==> config.mk <==
export PLATFORM = asap7
export DESIGN_NAME = broadcast_vec_fetch
export DESIGN_NICKNAME = d
export VERILOG_FILES = /design/src/rtl/broadcast_vec_fetch.sv
export SDC_FILE = /design/constraint.sdc
export NUM_CORES = 1
export LEC_CHECK = 0
export ABC_AREA = 0
export BUFFER_PORTS_ARGS = -buffer_cell BUFx4_ASAP7_75t_R
export CAP_MARGIN = 20
export CORE_UTILIZATION = 40
export CORNER = TC
export DETAILED_ROUTE_END_ITERATION = 6
export GPL_ROUTABILITY_DRIVEN = 0
export PLACE_DENSITY_LB_ADDON = 0.1
export SETUP_SLACK_MARGIN = 40.0
export SLEW_MARGIN = 10
export SYNTH_ARGS = -nofsm -noshare
export SYNTH_HDL_FRONTEND = slang
export SYNTH_SLANG_ARGS = --single-unit
export TNS_END_PERCENT = 5
==> constraint.sdc <==
# times in ps, capacitances in fF
create_clock -name clk -period 512 [get_ports clk]
set_clock_uncertainty 10 [all_clocks]
set_input_delay 76.8 -clock clk [delete_from_list [all_inputs] [get_ports clk]]
set_output_delay 76.8 -clock clk [all_outputs]
set_load 2 [all_outputs]
==> src/rtl/broadcast_vec_fetch.sv <==
// Strided vector fetch: walks SRAM addresses, absorbs the one-cycle read latency,
// and streams buffered vectors plus the job's broadcast mode to the tile generator.
module broadcast_vec_fetch #(
  parameter int TILE_SIZE  = 4,
  parameter int DATA_WIDTH = 16,
  parameter int ADDR_WIDTH = 10,
  parameter int CNT_WIDTH  = 8,
  parameter int FIFO_DEPTH = 4
) (
  input  logic                                        clk,
  input  logic                                        rst_n,
  input  logic                                        start,
  input  logic [ADDR_WIDTH-1:0]                       base_addr,
  input  logic [ADDR_WIDTH-1:0]                       stride,
  input  logic [CNT_WIDTH-1:0]                        num_vecs,
  input  logic                                        mode_in,
  output logic                                        mem_rd_en,
  output logic [ADDR_WIDTH-1:0]                       mem_addr,
  input  logic [TILE_SIZE*DATA_WIDTH-1:0]             mem_rd_data,
  output logic signed [TILE_SIZE-1:0][DATA_WIDTH-1:0] vec_out,
  output logic                                        vec_valid,
  input  logic                                        vec_ready,
  output logic                                        vec_last,
  output logic                                        mode_out,
  output logic                                        busy,
  output logic                                        done
);

  localparam int PW = $clog2(FIFO_DEPTH);
  localparam int CW = PW + 1;
  localparam int OW = CW + 1;

  typedef enum logic [1:0] {
    S_IDLE  = 2'd0,
    S_FETCH = 2'd1,
    S_DRAIN = 2'd2
  } state_e;

  state_e                  state_q;
  logic                    rd_en_q;
  logic                    rd_last_q;
  logic                    pend_q;
  logic                    pend_last_q;
  logic [ADDR_WIDTH-1:0]   addr_q;
  logic [ADDR_WIDTH-1:0]   stride_q;
  logic [CNT_WIDTH-1:0]    left_q;
  logic                    mode_q;
  logic                    done_q;

  logic [TILE_SIZE*DATA_WIDTH-1:0] fifo_data_q [FIFO_DEPTH];
  logic [FIFO_DEPTH-1:0]           fifo_last_q;
  logic [PW-1:0]                   wr_ptr_q;
  logic [PW-1:0]                   rd_ptr_q;
  logic [CW-1:0]                   count_q;

  logic          push;
  logic          pop;
  logic [OW-1:0] occ;
  logic          credit_ok;

  // pend_q marks the read whose data is on mem_rd_data this cycle.
  assign push      = pend_q;
  assign pop       = vec_valid & vec_ready;
  // Entries already held or promised, net of this cycle's pop, before granting one more read.
  assign occ       = OW'(count_q) + OW'(pend_q) + OW'(rd_en_q) - OW'(pop);
  assign credit_ok = occ < OW'(FIFO_DEPTH);

  // NOTE: sequential state uses non-blocking assignments so every register samples pre-edge values.
  always_ff @(posedge clk or negedge rst_n) begin
    if (!rst_n) begin
      state_q     <= S_IDLE;
      rd_en_q     <= 1'b0;
      rd_last_q   <= 1'b0;
      pend_q      <= 1'b0;
      pend_last_q <= 1'b0;
      addr_q      <= '0;
      stride_q    <= '0;
      left_q      <= '0;
      mode_q      <= 1'b0;
      done_q      <= 1'b0;
    end else begin
      done_q      <= 1'b0;
      rd_en_q     <= 1'b0;
      rd_last_q   <= 1'b0;
      pend_q      <= rd_en_q;
      pend_last_q <= rd_last_q;
      case (state_q)
        S_IDLE: begin
          if (start) begin
            mode_q   <= mode_in;
            stride_q <= stride;
            if (num_vecs == '0) begin
              done_q <= 1'b1;
            end else begin
              rd_en_q   <= 1'b1;
              addr_q    <= base_addr;
              rd_last_q <= (num_vecs == CNT_WIDTH'(1));
              left_q    <= num_vecs - 1'b1;
              state_q   <= (num_vecs == CNT_WIDTH'(1)) ? S_DRAIN : S_FETCH;
            end
          end
        end
        S_FETCH: begin
          if (credit_ok) begin
            rd_en_q   <= 1'b1;
            addr_q    <= addr_q + stride_q;
            left_q    <= left_q - 1'b1;
            rd_last_q <= (left_q == CNT_WIDTH'(1));
            if (left_q == CNT_WIDTH'(1)) state_q <= S_DRAIN;
          end
        end
        S_DRAIN: begin
          if (pop && vec_last) begin
            state_q <= S_IDLE;
            done_q  <= 1'b1;
          end
        end
        default: state_q <= S_IDLE;
      endcase
    end
  end

  // NOTE: the FIFO storage carries no reset; occupancy is tracked by the reset pointers and count.
  always_ff @(posedge clk) begin
    if (push) begin
      fifo_data_q[wr_ptr_q] <= mem_rd_data;
      fifo_last_q[wr_ptr_q] <= pend_last_q;
    end
  end

  always_ff @(posedge clk or negedge rst_n) begin
    if (!rst_n) begin
      wr_ptr_q <= '0;
      rd_ptr_q <= '0;
      count_q  <= '0;
    end else begin
      if (push) wr_ptr_q <= wr_ptr_q + 1'b1;
      if (pop)  rd_ptr_q <= rd_ptr_q + 1'b1;
      count_q <= count_q + CW'(push) - CW'(pop);
    end
  end

  assign vec_valid = (count_q != '0);
  assign vec_out   = fifo_data_q[rd_ptr_q];
  assign vec_last  = vec_valid & fifo_last_q[rd_ptr_q];
  assign mem_rd_en = rd_en_q;
  assign mem_addr  = addr_q;
  assign mode_out  = mode_q;
  assign busy      = (state_q != S_IDLE);
  assign done      = done_q;

endmodule

Word level (Yosys, flattened, before mapping):

Memories as Yosys holds them, arrays and structs flattened.
Cells that the tools add are included.
W data, S select, Z words.

* $add $sub $neg: 10
* $lt $le $gt $ge: 4
* equal/unequal tests: 9
* mux-type cells: 34
* bitwise gates (word level): 2
* reduce and logical (&&, ||, !) cells: 10

Operator list (number)
* $mux W10: 3
* $mux W8: 3
* $pmux W10 S2: 1
* $eq A8 B1 Y1 const B: 2
* $pmux W8 S2: 1
* $sub A8 B1 Y8 const B: 2
* $mux W1: 13
* $mux W2: 6
* $add A10 B10 Y10: 1
* $ne A2 B2 Y1 const B: 5
* $logic_not A8 Y1: 1
* $lt A2 B3 Y1 const B: 2
* $pmux W1 S2: 3
* $pmux W2 S3: 1
* $reduce_and A5 Y1: 1
* $add A2 B1 Y2 const B: 2
* $add A3 B1 Y4: 1
* $add A4 B1 Y4: 1
* $bwmux W4: 1
* $lt A4 B3 Y1 const B: 1
* $reduce_and A4 Y1: 1
* $reduce_bool A2 Y1: 2
* $sub A4 B1 Y4: 1
* $add A3 B1 Y3: 1
* other kinds (11): 13

* flip-flop bits (word level): 47
* memory bits (writable): 256
* bits of input ports: 97
* output and inout port bits: 80
* word-level logic and storage cells: 84
* memories kept: 1

Memory list
* fifo_data_q: words 4, width 64, rd ports 1, clocked after Yosys merged registers in 0, write ports 1, RTL line 50 `logic [TILE_SIZE*DATA_WIDTH-1:0] fifo_data_q [FIFO_DEPTH];`

Depth between registers and ports, before layout:

Gate-level depths: netlist of the first run.

* depth after elaboration: 6
* depth in mapped cells: 11
* depth with buffers taken out: 11

Worst setup path after synthesis of the first run:

OpenSTA, ideal clock, no wires.

* path kind: register to register
* start: register addr_q[2], in the netlist mem_addr[2]
* end: register addr_q[8], in the netlist mem_addr[8]
* library setup time: 18.9 ps
* arrival: 355.8 ps
* data required time: 483.1 ps
* path slack: 127.3 ps
* stages on the path, launching flop included: 12
* buffers on the path: 0
* period minus slack after synthesis: 384.7 ps
* cell sequence: DFFASRHQNx1 > AND2x2 > OR4x1 > AND2x2 > NOR2x1 > FAx1 > MAJx2 > MAJx2 > XNOR2x2 > OR3x1 > OA21x2 > OA21x2

* longest elaborated chain between the ends: 3

RTL lines
* from (decl): RTL line 44 `logic [ADDR_WIDTH-1:0] addr_q;`
* from (signal assigned): RTL line 96 `addr_q <= base_addr;`
* from (signal assigned): RTL line 106 `addr_q <= addr_q + stride_q;`
* $add A10 B10 Y10: RTL line 106
* $mux W10: RTL line 104 `if (credit_ok) begin`
* $pmux W10 S2: RTL line 87 `case (state_q)`

Every way passes these cells. The select of a mux whose other input is x is not followed.
A chain may end at the register's enable or synchronous reset.

==> results of run 1 <==
==> worst max-delay path, delay by kind of cell, from the launching register on <==
kind,cells,cell delay [ps]
AND/OR/NAND/NOR,1,9
AO/OA/AOI/OAI,2,59
buffers and inverters,3,107
flip-flops,1,78
==> cell usage in the layout, fill, tap and decap left out, types with 13 or more instances in the layout <==
cell type / netlist / final
AO21x1: 411 / 411
NOR2x1: 271 / 271
DFFHQNx1: 260 / 260
BUFx4: 0 / 176
INVx1: 163 / 162
NAND2x1: 83 / 82
AND2x2: 76 / 76
OA211x2: 67 / 67
DFFASRHQNx1: 43 / 43
TIEHIx1: 1 / 43
BUFx16f: 0 / 22
OA21x2: 16 / 16
AND3x1: 13 / 13
OR3x1: 13 / 13
==> registers in the layout, summed over array words and instances (netlist names) <==
signal       flops
count_q          3
mem_rd_en        1
rd_ptr_q         2
left_q           8
done             1
stride_q        10
wr_ptr_q         2
rd_last_q        1
pend_last_q      1
state_q          2
mem_addr        10
fifo_last_q      4
mode_out         1
pend_q           1
fifo_data_q    256
==> kinds of logic (layout without fill, tap and decap cells) <==
kind of cell / count (synthesis) / count (layout)
adder cells (fa/ha/maj): 9 / 9
flip-flops: 303 / 303
other: 1 / 43
AND/OR/NAND/NOR: 476 / 476
AO/OA/AOI/OAI: 538 / 538
XOR/XNOR: 17 / 17
buffers and inverters: 279 / 409
==> path summary, 6_finish.rpt <==
kind | startpoint | to | depth (start not counted)
worst max-delay path | rd_ptr_q[0] | vec_out[42] | 6
worst min-delay path | stride[8] | stride_q[8] | 2
min in group asynchronous | rst_n | stride_q[5] | 2
worst max register to register | mem_addr[2] | mem_addr[8] | 11
worst min register to register | rd_last_q | pend_last_q | 1
max in group asynchronous | rst_n | wr_ptr_q[1] | 2
==> final cells by class <==
class | count | area share
repair buffers | 212 | 0.104
well taps | 166 | 0.0205
multi-input cells | 1040 | 0.412
clock inverters | 3 | 0.00105
tie cells | 43 | 0.00796
inverters | 165 | 0.0309
clock buffers | 29 | 0.0331
flip-flops and latches | 303 | 0.390
==> power breakdown <==
| part | internal [W] | switching, W | leakage (nW) |
|---|---|---|---|
| clock network | 0.000324 | 0.000252 | 12.4 |
| logic | 0.00113 | 0.000992 | 123 |
| registers | 0.00129 | 0.000230 | 67.6 |
==> what timing repair did <==
item	in CTS	in global routing
setup buffers	0	2
endpoints found under the hold margin	41	0
hold buffers	5	0
endpoints found under the setup margin	0	30
gates resized for setup	0	15
==> layer usage <==
layer	track usage	vias to the layer above	part of all wire
M1	-	5562	-
M7	0	-	0
M4	0.0216	126	0.072
M6	0	0	0
M3	0.157	586	0.46
M5	0.0216	2	0.033
M2	0.199	7681	0.44
==> cells in the mapped netlist, types with 3 or more instances <==
cell         instances
NAND2x1             83
MAJx2                5
OA211x2             67
DFFASRHQNx1         43
INVx1              163
AO32x1               7
AOI21x1              3
AND3x1              13
OR2x2               10
AND4x1               3
XNOR2x2             11
XOR2x2               3
BUFx2              105
NOR2x1             271
AND2x2              76
OA22x2               3
XNOR2x1              3
FAx1                 4
OR4x1                3
DFFHQNx1           260
BUFx3                6
AOI22x1             12
OAI21x1             12
OA21x2              16
OAI22x1              3
OR3x1               13
AO21x1             411
==> stage by stage <==
step | power (W) | hold WS (ps) | cells
2_1_floorplan | 0.00315 | 36.6 | 1665
3_3_place_gp | 0.00355 | 37.9 | 1909
3_5_place_dp | 0.00356 | 37.5 | 1909
4_1_cts | 0.00413 | 0.475 | 1946
5_1_grt | 0.00438 | 0.632 | 1961
6_report | 0.00422 | 5.84 | 1961
==> reports/results.txt, run 1 <==
status - complete, no violations
CTS Sinks - 303
post-synthesis simple-gate area fraction - 0.204
minimum clock period - 465 ps
num ports - 177
CP arrival - 378 ps
first-pass GRT wire length - 6530 µm
FF+latch count, synth - 303
crit-path max FO - 20
r2r setup slk - 107 ps
row count - 83
Synth Flop Type - DFFHQNx1
vias per cell - 7.12
slew margin rel. - 0.320
# setup viols final - 0
xor and xnor area share after synthesis - 0.0135
Slew @ Worst Pin - 218 ps
Multi-input gate area - 97.5 µm²
initial core utilization - 0.405
core region area - 507 µm²
die height - 24.7 µm
Synth Instances - 1623
critical path class - reg2out
grt ovf - 0
Num CTS Buffers - 19
Worst Path Required - 425 ps
pre-CTS setup slack - 114 ps
Finished Cell Area - 236 µm²
fraction of layout cells with a size suffix above 1 - 0.246
largest net degree at the start of global routing - 169
register area share after synthesis - 0.448
initial DRC count - 208
mapped cell area - 205 µm²
M3 routed WL - 2020 µm
Yosys warning count - 1
Ant. Diodes - 0
DRC - 0
Leak - 203 nW
utilization after layout - 0.466
Slew Viols, Final - 0
DR WL M4 - 320 µm
Final Net Count - 1885
Routed WL per cell - 2.25 µm
register clock-pin slew on the reported worst setup and hold paths - 17 ps
sum of negative setup slack - 0 ps
Vias - 14000
Total GRT Usage - 0.0816
Compound-Gate Fraction of Synth Area - 0.249
die area - 608 µm²
Yosys top cell area share - 0.369
vias in the first global route - 12500
final WL - 4420 µm
Final Hold Viols - 0
area leader, netlist - DFFHQNx1
MaxCap Viol Count - 0
Worst Hold Class - in2reg
P&R area growth vs syn - 15.1%
Worst path max stage delay - 78 ps
Netlist cell types - 39
element type at the critical path end - output port
drt pass-1 iters - 5
unrepaired setup endpoints after global routing - yes
worst setup margin - 47.2 ps
CTS tree - built
CP Launch Type - flop
H-Tree Level Count - 1
Die X - 24.7 µm
crit-path cells - BUFx24, BUFx16f, NAND2x1, OA211x2, AO21x1, BUFx4
clk buf depth - 3
Detailed Place HPWL - 2510 µm
Adder-Cell Fraction of Synth Area - 0.00717
f_max - 2150 MHz
slowest CP cell - DFFASRHQNx1
FILL cells - 2643
clock root cell - BUFx8
Cell Area, Placed - 224 µm²
ys async rst share - 0.142
register area - 92.1 µm²
pwr dens - 17800 mW/mm²
Max rail drop VDD - 5.78 mV
port bufs - 176
Area contributors post-synth - DFFHQNx1 (37%), AO21x1 (18%), NOR2x1 (12%)
Clk Latency, worst-skew pair - 89 ps
period utilisation layout - 0.908
Routed M2 length - 1930 µm
Routed Antenna Nets - 0
largest family of logic cells by synthesized area - compound AO/OA/AOI/OAI gates
syn_area_per_cell - 0.127 µm²
No activity file was read; power rests on OpenSTA's default activity.
==> inputs of run 2 (changes only) <==
ABC_AREA = 1   (was 0)
==> run 2 against run 1 <==
Against the previous run: worst hold slack worse by 1.1 ps; synthesized cell count is 5.1% lower; largest cell class unchanged; sequential power is 7% higher.
==> reports/results.txt, run 2 <==
Ant. Diodes - 0 (unchanged)
P_sw - 0.00167 W (+13%)
Clock Power Share - 0.113 (-0.024)
die area - 598 µm² (-1.7%)
clk buf depth - 3 (unchanged)
MaxCap Viol Count - 0 (unchanged)
first-pass GRT wire length - 6370 µm (-2.6%)
Area contributors post-synth - DFFHQNx1 (38%), AO21x1 (21%), NOR2x1 (10%)
M3 routed WL - 1850 µm (-8.6%)
vias per cell - 7.13 (+0.15%)
initial core utilization - 0.406 (+0.00134)
sum of negative setup slack - 0 ps (unchanged)
top cells by count, synth - AO21x1 (486), DFFHQNx1 (260), NOR2x1 (239), NAND2x1 (155), BUFx2 (106)
clock root cell - BUFx8
H-Tree Level Count - 1 (unchanged)
commonest non-fill, non-tap cell in the layout - AO21x1
Leak - 175 nW (-14%)
fin cells - 1863 (-5.0%)
DR WL M4 - 300 µm (-6.3%)
die height - 24.5 µm (-0.84%)
utilization after layout - 0.458 (-0.00807)
Routed Antenna Nets - 0 (unchanged)
Final Net Count - 1790 (-5.0%)
register area share after synthesis - 0.457 (+0.00833)
most numerous cell in the Yosys netlist - AO21x1
r2r setup slk - 120 ps (+13 ps)
DRC - 0 (unchanged)
drt pass-1 iters - 3 (-2)
port bufs - 176 (unchanged)
Netlist cell types - 33 (-15%)
register clock-pin slew on the reported worst setup and hold paths - 17 ps (about the same)
Slew @ Worst Pin - 216 ps (-1.29 ps)
area leader, netlist - DFFHQNx1
Slew Viols, Final - 0 (unchanged)
Die X - 24.5 µm (-0.84%)
Yosys warning count - 1 (unchanged)
Worst Path Required - 425 ps (about the same)
Routed M2 length - 1800 µm (-6.8%)
Yosys top cell area share - 0.376 (+0.00686)
Num CTS Buffers - 18 (-1)
num ports - 177 (unchanged)
Clk Latency, worst-skew pair - 88 ps (about the same)
f_max - 2210 MHz (+2.5%)
syn_area_per_cell - 0.131 µm² (+3.5%)
# setup viols final - 0 (unchanged)
CTS Sinks - 303 (unchanged)
core region area - 496 µm² (-2.1%)
vias in the first global route - 12300 (-1.6%)
status - complete, no violations
crit-path max FO - 31 (+55%)
CP Launch Type - flop
Switching Share - 0.368 (+0.0190)
element type at the critical path end - output port
combinational power share - 0.527 (+0.024)
mapped cell area - 202 µm² (-1.8%)
Final Hold Viols - 0 (unchanged)
max FFs per register - 256 (unchanged)
sequential share of power - 0.360 (about the same)
Routed WL per cell - 2.20 µm (-2.3%)
Synth Flop Type - DFFHQNx1
initial DRC count - 230 (+11%)
unrepaired setup endpoints after global routing - yes
final WL - 4100 µm (-7.2%)
Worst Hold Class - in2reg
Vias - 13300 (-4.9%)
pwr dens - 20000 mW/mm² (+12%)
internal power - 0.00287 W (+4.5%)
period utilisation layout - 0.886 (-0.0222)
Synth Instances - 1540 (-5.1%)
CP arrival - 367 ps (-11 ps)
Total GRT Usage - 0.0817 (+0.000144)
critical path class - reg2out
Max rail drop VDD - 5.86 mV (+1.3%)
minimum clock period - 453 ps (-11.4 ps)
largest net degree at the start of global routing - 131 (-22%)
row count - 82 (-1.2%)
slew margin rel. - 0.324 (+0.00402)
fraction of layout cells with a size suffix above 1 - 0.198 (-0.0485)
ys async rst share - 0.142 (unchanged)
CTS tree - built
grt ovf - 0 (unchanged)
most frequent cells in the layout - AO21x1 (486), DFFHQNx1 (260), NOR2x1 (239)
P&R area growth vs syn - 12.7%
FF+latch count, synth - 303 (unchanged)
dpl cells - 1831 (-4.1%)
Detailed Place HPWL - 2430 µm (-3.1%)
Biggest register - fifo_data_q
run 2: changes by cell type after synthesis, moves of 32 or more:
cell     previous run  this run
INVx1             163        57
AO21x1            411       486
NAND2x1            83       155
AND2x2             76         7
OA211x2            67         0
OA21x2             16        72
NOR2x1            271       239
run 2: final cells by class:
type                            instances  area [µm²]
Timing Repair Buffer                  196        20.4
Inverter                               58        2.60
Tap cell                              164        4.78
Sequential cell                       303        92.1
Multi-Input combinational cell       1069        98.7
Fill cell                            2532         269
Tie cell                               43        1.88
Clock buffer                           28        6.66
Clock inverter                          2       0.219
run 2: power groups by stage:
stage,clock (W),combinational [W],sequential (W)
after floorplan,0,0.00196,0.00163
after global placement,0,0.00240,0.00166
after detailed placement,0,0.00241,0.00166
after CTS,0.000525,0.00242,0.00163
after global routing,0.000545,0.00253,0.00165
final,0.000514,0.00239,0.00163
run 2: path summary, 6_finish.rpt:
kind | from | to | cells after the start
worst max-delay path | rd_ptr_q[0] | vec_out[54] | 7
worst max register to register | count_q[1] | mem_addr[0] | 11
worst min-delay path | stride[5] | stride_q[5] | 2
worst min register to register | rd_last_q | pend_last_q | 1
max in group asynchronous | rst_n | wr_ptr_q[0] | 2
min in group asynchronous | rst_n | mode_out | 2
run 2: cells by family after synthesis:
| group | synth area share |
|---|---|
| flops | 0.457 |
| fa+ha+maj | 0.00470 |
| compound gates | 0.279 |
| xor+xnor | 0.0144 |
| simple gates | 0.191 |
| buf+inv | 0.0537 |
| other cells | 0.000217 |
run 2: stage by stage:
| step | area, µm² | total power, W | worst slack, ps | hold slack (ps) |
|---|---|---|---|---|
| floorplan | 204 | 0.00360 | 156 | 36.6 |
| global placement | 220 | 0.00406 | 112 | 37.3 |
| detailed placement | 220 | 0.00407 | 109 | 37.5 |
| CTS | 227 | 0.00458 | 43.7 | 0.664 |
| global route | 227 | 0.00473 | 34.7 | 0.0133 |
| finish | 227 | 0.00454 | 58.5 | 4.73 |
run 2: worst max-delay path, cell delays in order, from the launching register on:
cell         delay, ps
DFFASRHQNx1         62
BUFx4f              38
INVx2               16
BUFx4               50
AO21x1              33
AO21x1              24
NAND2x1             17
BUFx4               29
run 2: timing repair:
item                                   4_1_cts  5_1_grt
setup endpoints to repair                    0       64
hold buffers                                 1        1
gates resized for setup                      0        4
setup buffers                                0        0
endpoints found under the hold margin       30        1
run 2: metal layers:
metal  part of all wire  track usage  vias up
M7                    0            0        -
M6                    0            0        0
M5                0.037       0.0188        0
M4                0.073       0.0219      119
M3                 0.45        0.156      556
M2                 0.44        0.203     7244
M1                    -            -     5361
==> inputs of run 3 (changes only) <==
PLACE_DENSITY = 0.56   (was unset)
PLACE_DENSITY_LB_ADDON = unset   (was 0.1)
SKIP_LAST_GASP = 1   (was unset)
clock period = 490 ps   (was 512 ps; I/O delays follow)
==> run 3 against run 2 <==
Against the previous run: clock-buffer cell count down 1; cell count up 1.0%; total power up 4.8%; final area up 0.76%; core utilization up 0.35 points; die area unchanged; register-to-register slack worse by 20 ps; critical path depth down 1; sequential cell count unchanged.
==> reports/results.txt, run 3 (synthesized netlist as in run 2, its figures left out) <==
status - complete, no violations
pre-CTS setup slack - 91.9 ps (-16.8 ps)
row count - 82 (unchanged)
max FFs per register - 256 (unchanged)
initial core utilization - 0.406 (unchanged)
core region area - 496 µm² (unchanged)
combinational power share - 0.527 (about the same)
fraction of layout cells with a size suffix above 1 - 0.205 (+0.00771)
PnR Total Power - 0.00475 W (+4.8%)
fin cells - 1882 (+1.0%)
Vias - 13300 (+0.38%)
Routed Antenna Nets - 0 (unchanged)
P_sw - 0.00175 W (+4.5%)
most used cell, CP - AO21x1
port bufs - 176 (unchanged)
Num CTS Buffers - 18 (unchanged)
P&R area growth vs syn - 13.6%
Final Hold Viols - 0 (unchanged)
final WL - 4060 µm (-0.98%)
CTS Sinks - 303 (unchanged)
Detailed Place HPWL - 2470 µm (+1.5%)
CP Launch Type - flop
Routed WL per cell - 2.16 µm (-2.0%)
pwr dens - 20800 mW/mm² (+4.0%)
internal power - 0.00301 W (+4.9%)
CTS tree - built
MaxCap Viol Count - 0 (unchanged)
worst setup margin - 56.3 ps (-2.22 ps)
die height - 24.5 µm (unchanged)
CP delay by family, top - buffers and inverters
Die X - 24.5 µm (unchanged)
vias per cell - 7.08 (-0.63%)
largest net degree at the start of global routing - 132 (+0.76%)
dpl cells - 1831 (unchanged)
commonest non-fill, non-tap cell in the layout - AO21x1
Clock Power Share - 0.114 (about the same)
sequential share of power - 0.359 (about the same)
initial DRC count - 254 (+10%)
WP buf/inv - 3 (-1)
Worst path max stage delay - 72 ps (+10 ps)
Slew Viols, Final - 0 (unchanged)
slew margin rel. - 0.221 (-0.103)
minimum clock period - 434 ps
Slew @ Worst Pin - 249 ps (+32.9 ps)
sum of negative setup slack - 0 ps (unchanged)
Leak - 176 nW (+0.92%)
unrepaired setup endpoints after global routing - yes
FILL cells - 2557 (+0.99%)
drt pass-1 iters - 4 (+1)
vias in the first global route - 12500 (+1.4%)
period utilisation layout - 0.885
# setup viols final - 0 (unchanged)
register clock-pin slew on the reported worst setup and hold paths - 17 ps (about the same)
Switching Share - 0.368 (-0.000793)
critical path class - reg2out
Total GRT Usage - 0.0814 (-0.000291)
Worst Hold Class - in2async
num ports - 177 (unchanged)
Max rail drop VDD - 8.50 mV (+45%)
element type at the critical path end - output port
Routed M2 length - 1750 µm (-2.9%)
slowest CP cell - DFFASRHQNx1
H-Tree Level Count - 1 (unchanged)
DRC - 0 (unchanged)
Clk Latency, worst-skew pair - 88 ps (about the same)
Biggest register - fifo_data_q
clock root cell - BUFx8
DR WL M4 - 311 µm (+3.7%)
M3 routed WL - 1850 µm (unchanged)
grt ovf - 0 (unchanged)
crit-path max FO - 31 (unchanged)
first-pass GRT wire length - 6360 µm (-0.13%)
die area - 598 µm² (unchanged)
most frequent cells in the layout - AO21x1 (486), DFFHQNx1 (260), NOR2x1 (239)
Worst Path Required - 407 ps (-19 ps)
crit-path cells - INVx4, BUFx6f, AO21x1, AO21x1, NAND2x1, BUFx4
f_max - 2310 MHz
setup bufs post-CTS - 0 (unchanged)
Ant. Diodes - 0 (unchanged)
Final Net Count - 1809 (+1.1%)
CP arrival - 350 ps (-16 ps)
clk buf depth - 3 (unchanged)
==> run 3: cell type report <==
class	count	area, µm²	share of cell area
tie cells	43	1.88	0.00821
clock inverters	3	0.408	0.00178
well taps	164	4.78	0.0209
multi-input cells	1069	98.7	0.431
inverters	58	2.62	0.0115
clock buffers	27	6.77	0.0295
repair buffers	215	21.8	0.0950
flip-flops and latches	303	92.1	0.402
==> run 3: what timing repair did <==
action	4_1_cts	5_1_grt
hold buffers	19	2
gates resized for setup	3	8
setup endpoints to repair	35	44
hold endpoints to repair	66	2
gates cloned	0	0
==> run 3: power by group through the flow <==
stage | combinational [W] | sequential [W] | clock, W
after detailed placement | 0.00252 | 0.00173 | 0
after CTS | 0.00253 | 0.00171 | 0.000552
final | 0.00251 | 0.00171 | 0.000540
after floorplan | 0.00205 | 0.00170 | 0
after global placement | 0.00251 | 0.00173 | 0
after global routing | 0.00265 | 0.00173 | 0.000571
==> run 3: stage by stage <==
| step | util | hold slack, ps | area, µm² |
|---|---|---|---|
| floorplan | - | 36.6 | 204 |
| global placement | 0.444 | 37.0 | 220 |
| detailed placement | 0.444 | 37.4 | 220 |
| CTS | 0.461 | 0.401 | 229 |
| global route | 0.462 | 0.210 | 229 |
| finish | 0.462 | 3.32 | 229 |
==> run 3: per-layer routing <==
metal	vias up	global-route usage	part of all wire
M6	0	0	0
M3	548	0.159	0.45
M5	0	0.0211	0.038
M7	-	0	0
M2	7268	0.196	0.43
M4	115	0.0217	0.077
M1	5400	-	-
==> run 3: worst paths after layout <==
| path | startpoint | end | slack [ps] | depth (start not counted) |
|---|---|---|---|---|
| min in group clk | mem_rd_data[31] | fifo_data_q[1][31] | 6 | 2 |
| setup reg to reg | count_q[1] | mem_addr[5] | 100 | 11 |
| hold / removal | rst_n | stride_q[6] | 3 | 2 |
| max in group asynchronous | rst_n | left_q[6] | 422 | 2 |
| setup / recovery | rd_ptr_q[0] | vec_out[33] | 56 | 6 |
| hold reg to reg | rd_last_q | pend_last_q | 36 | 1 |
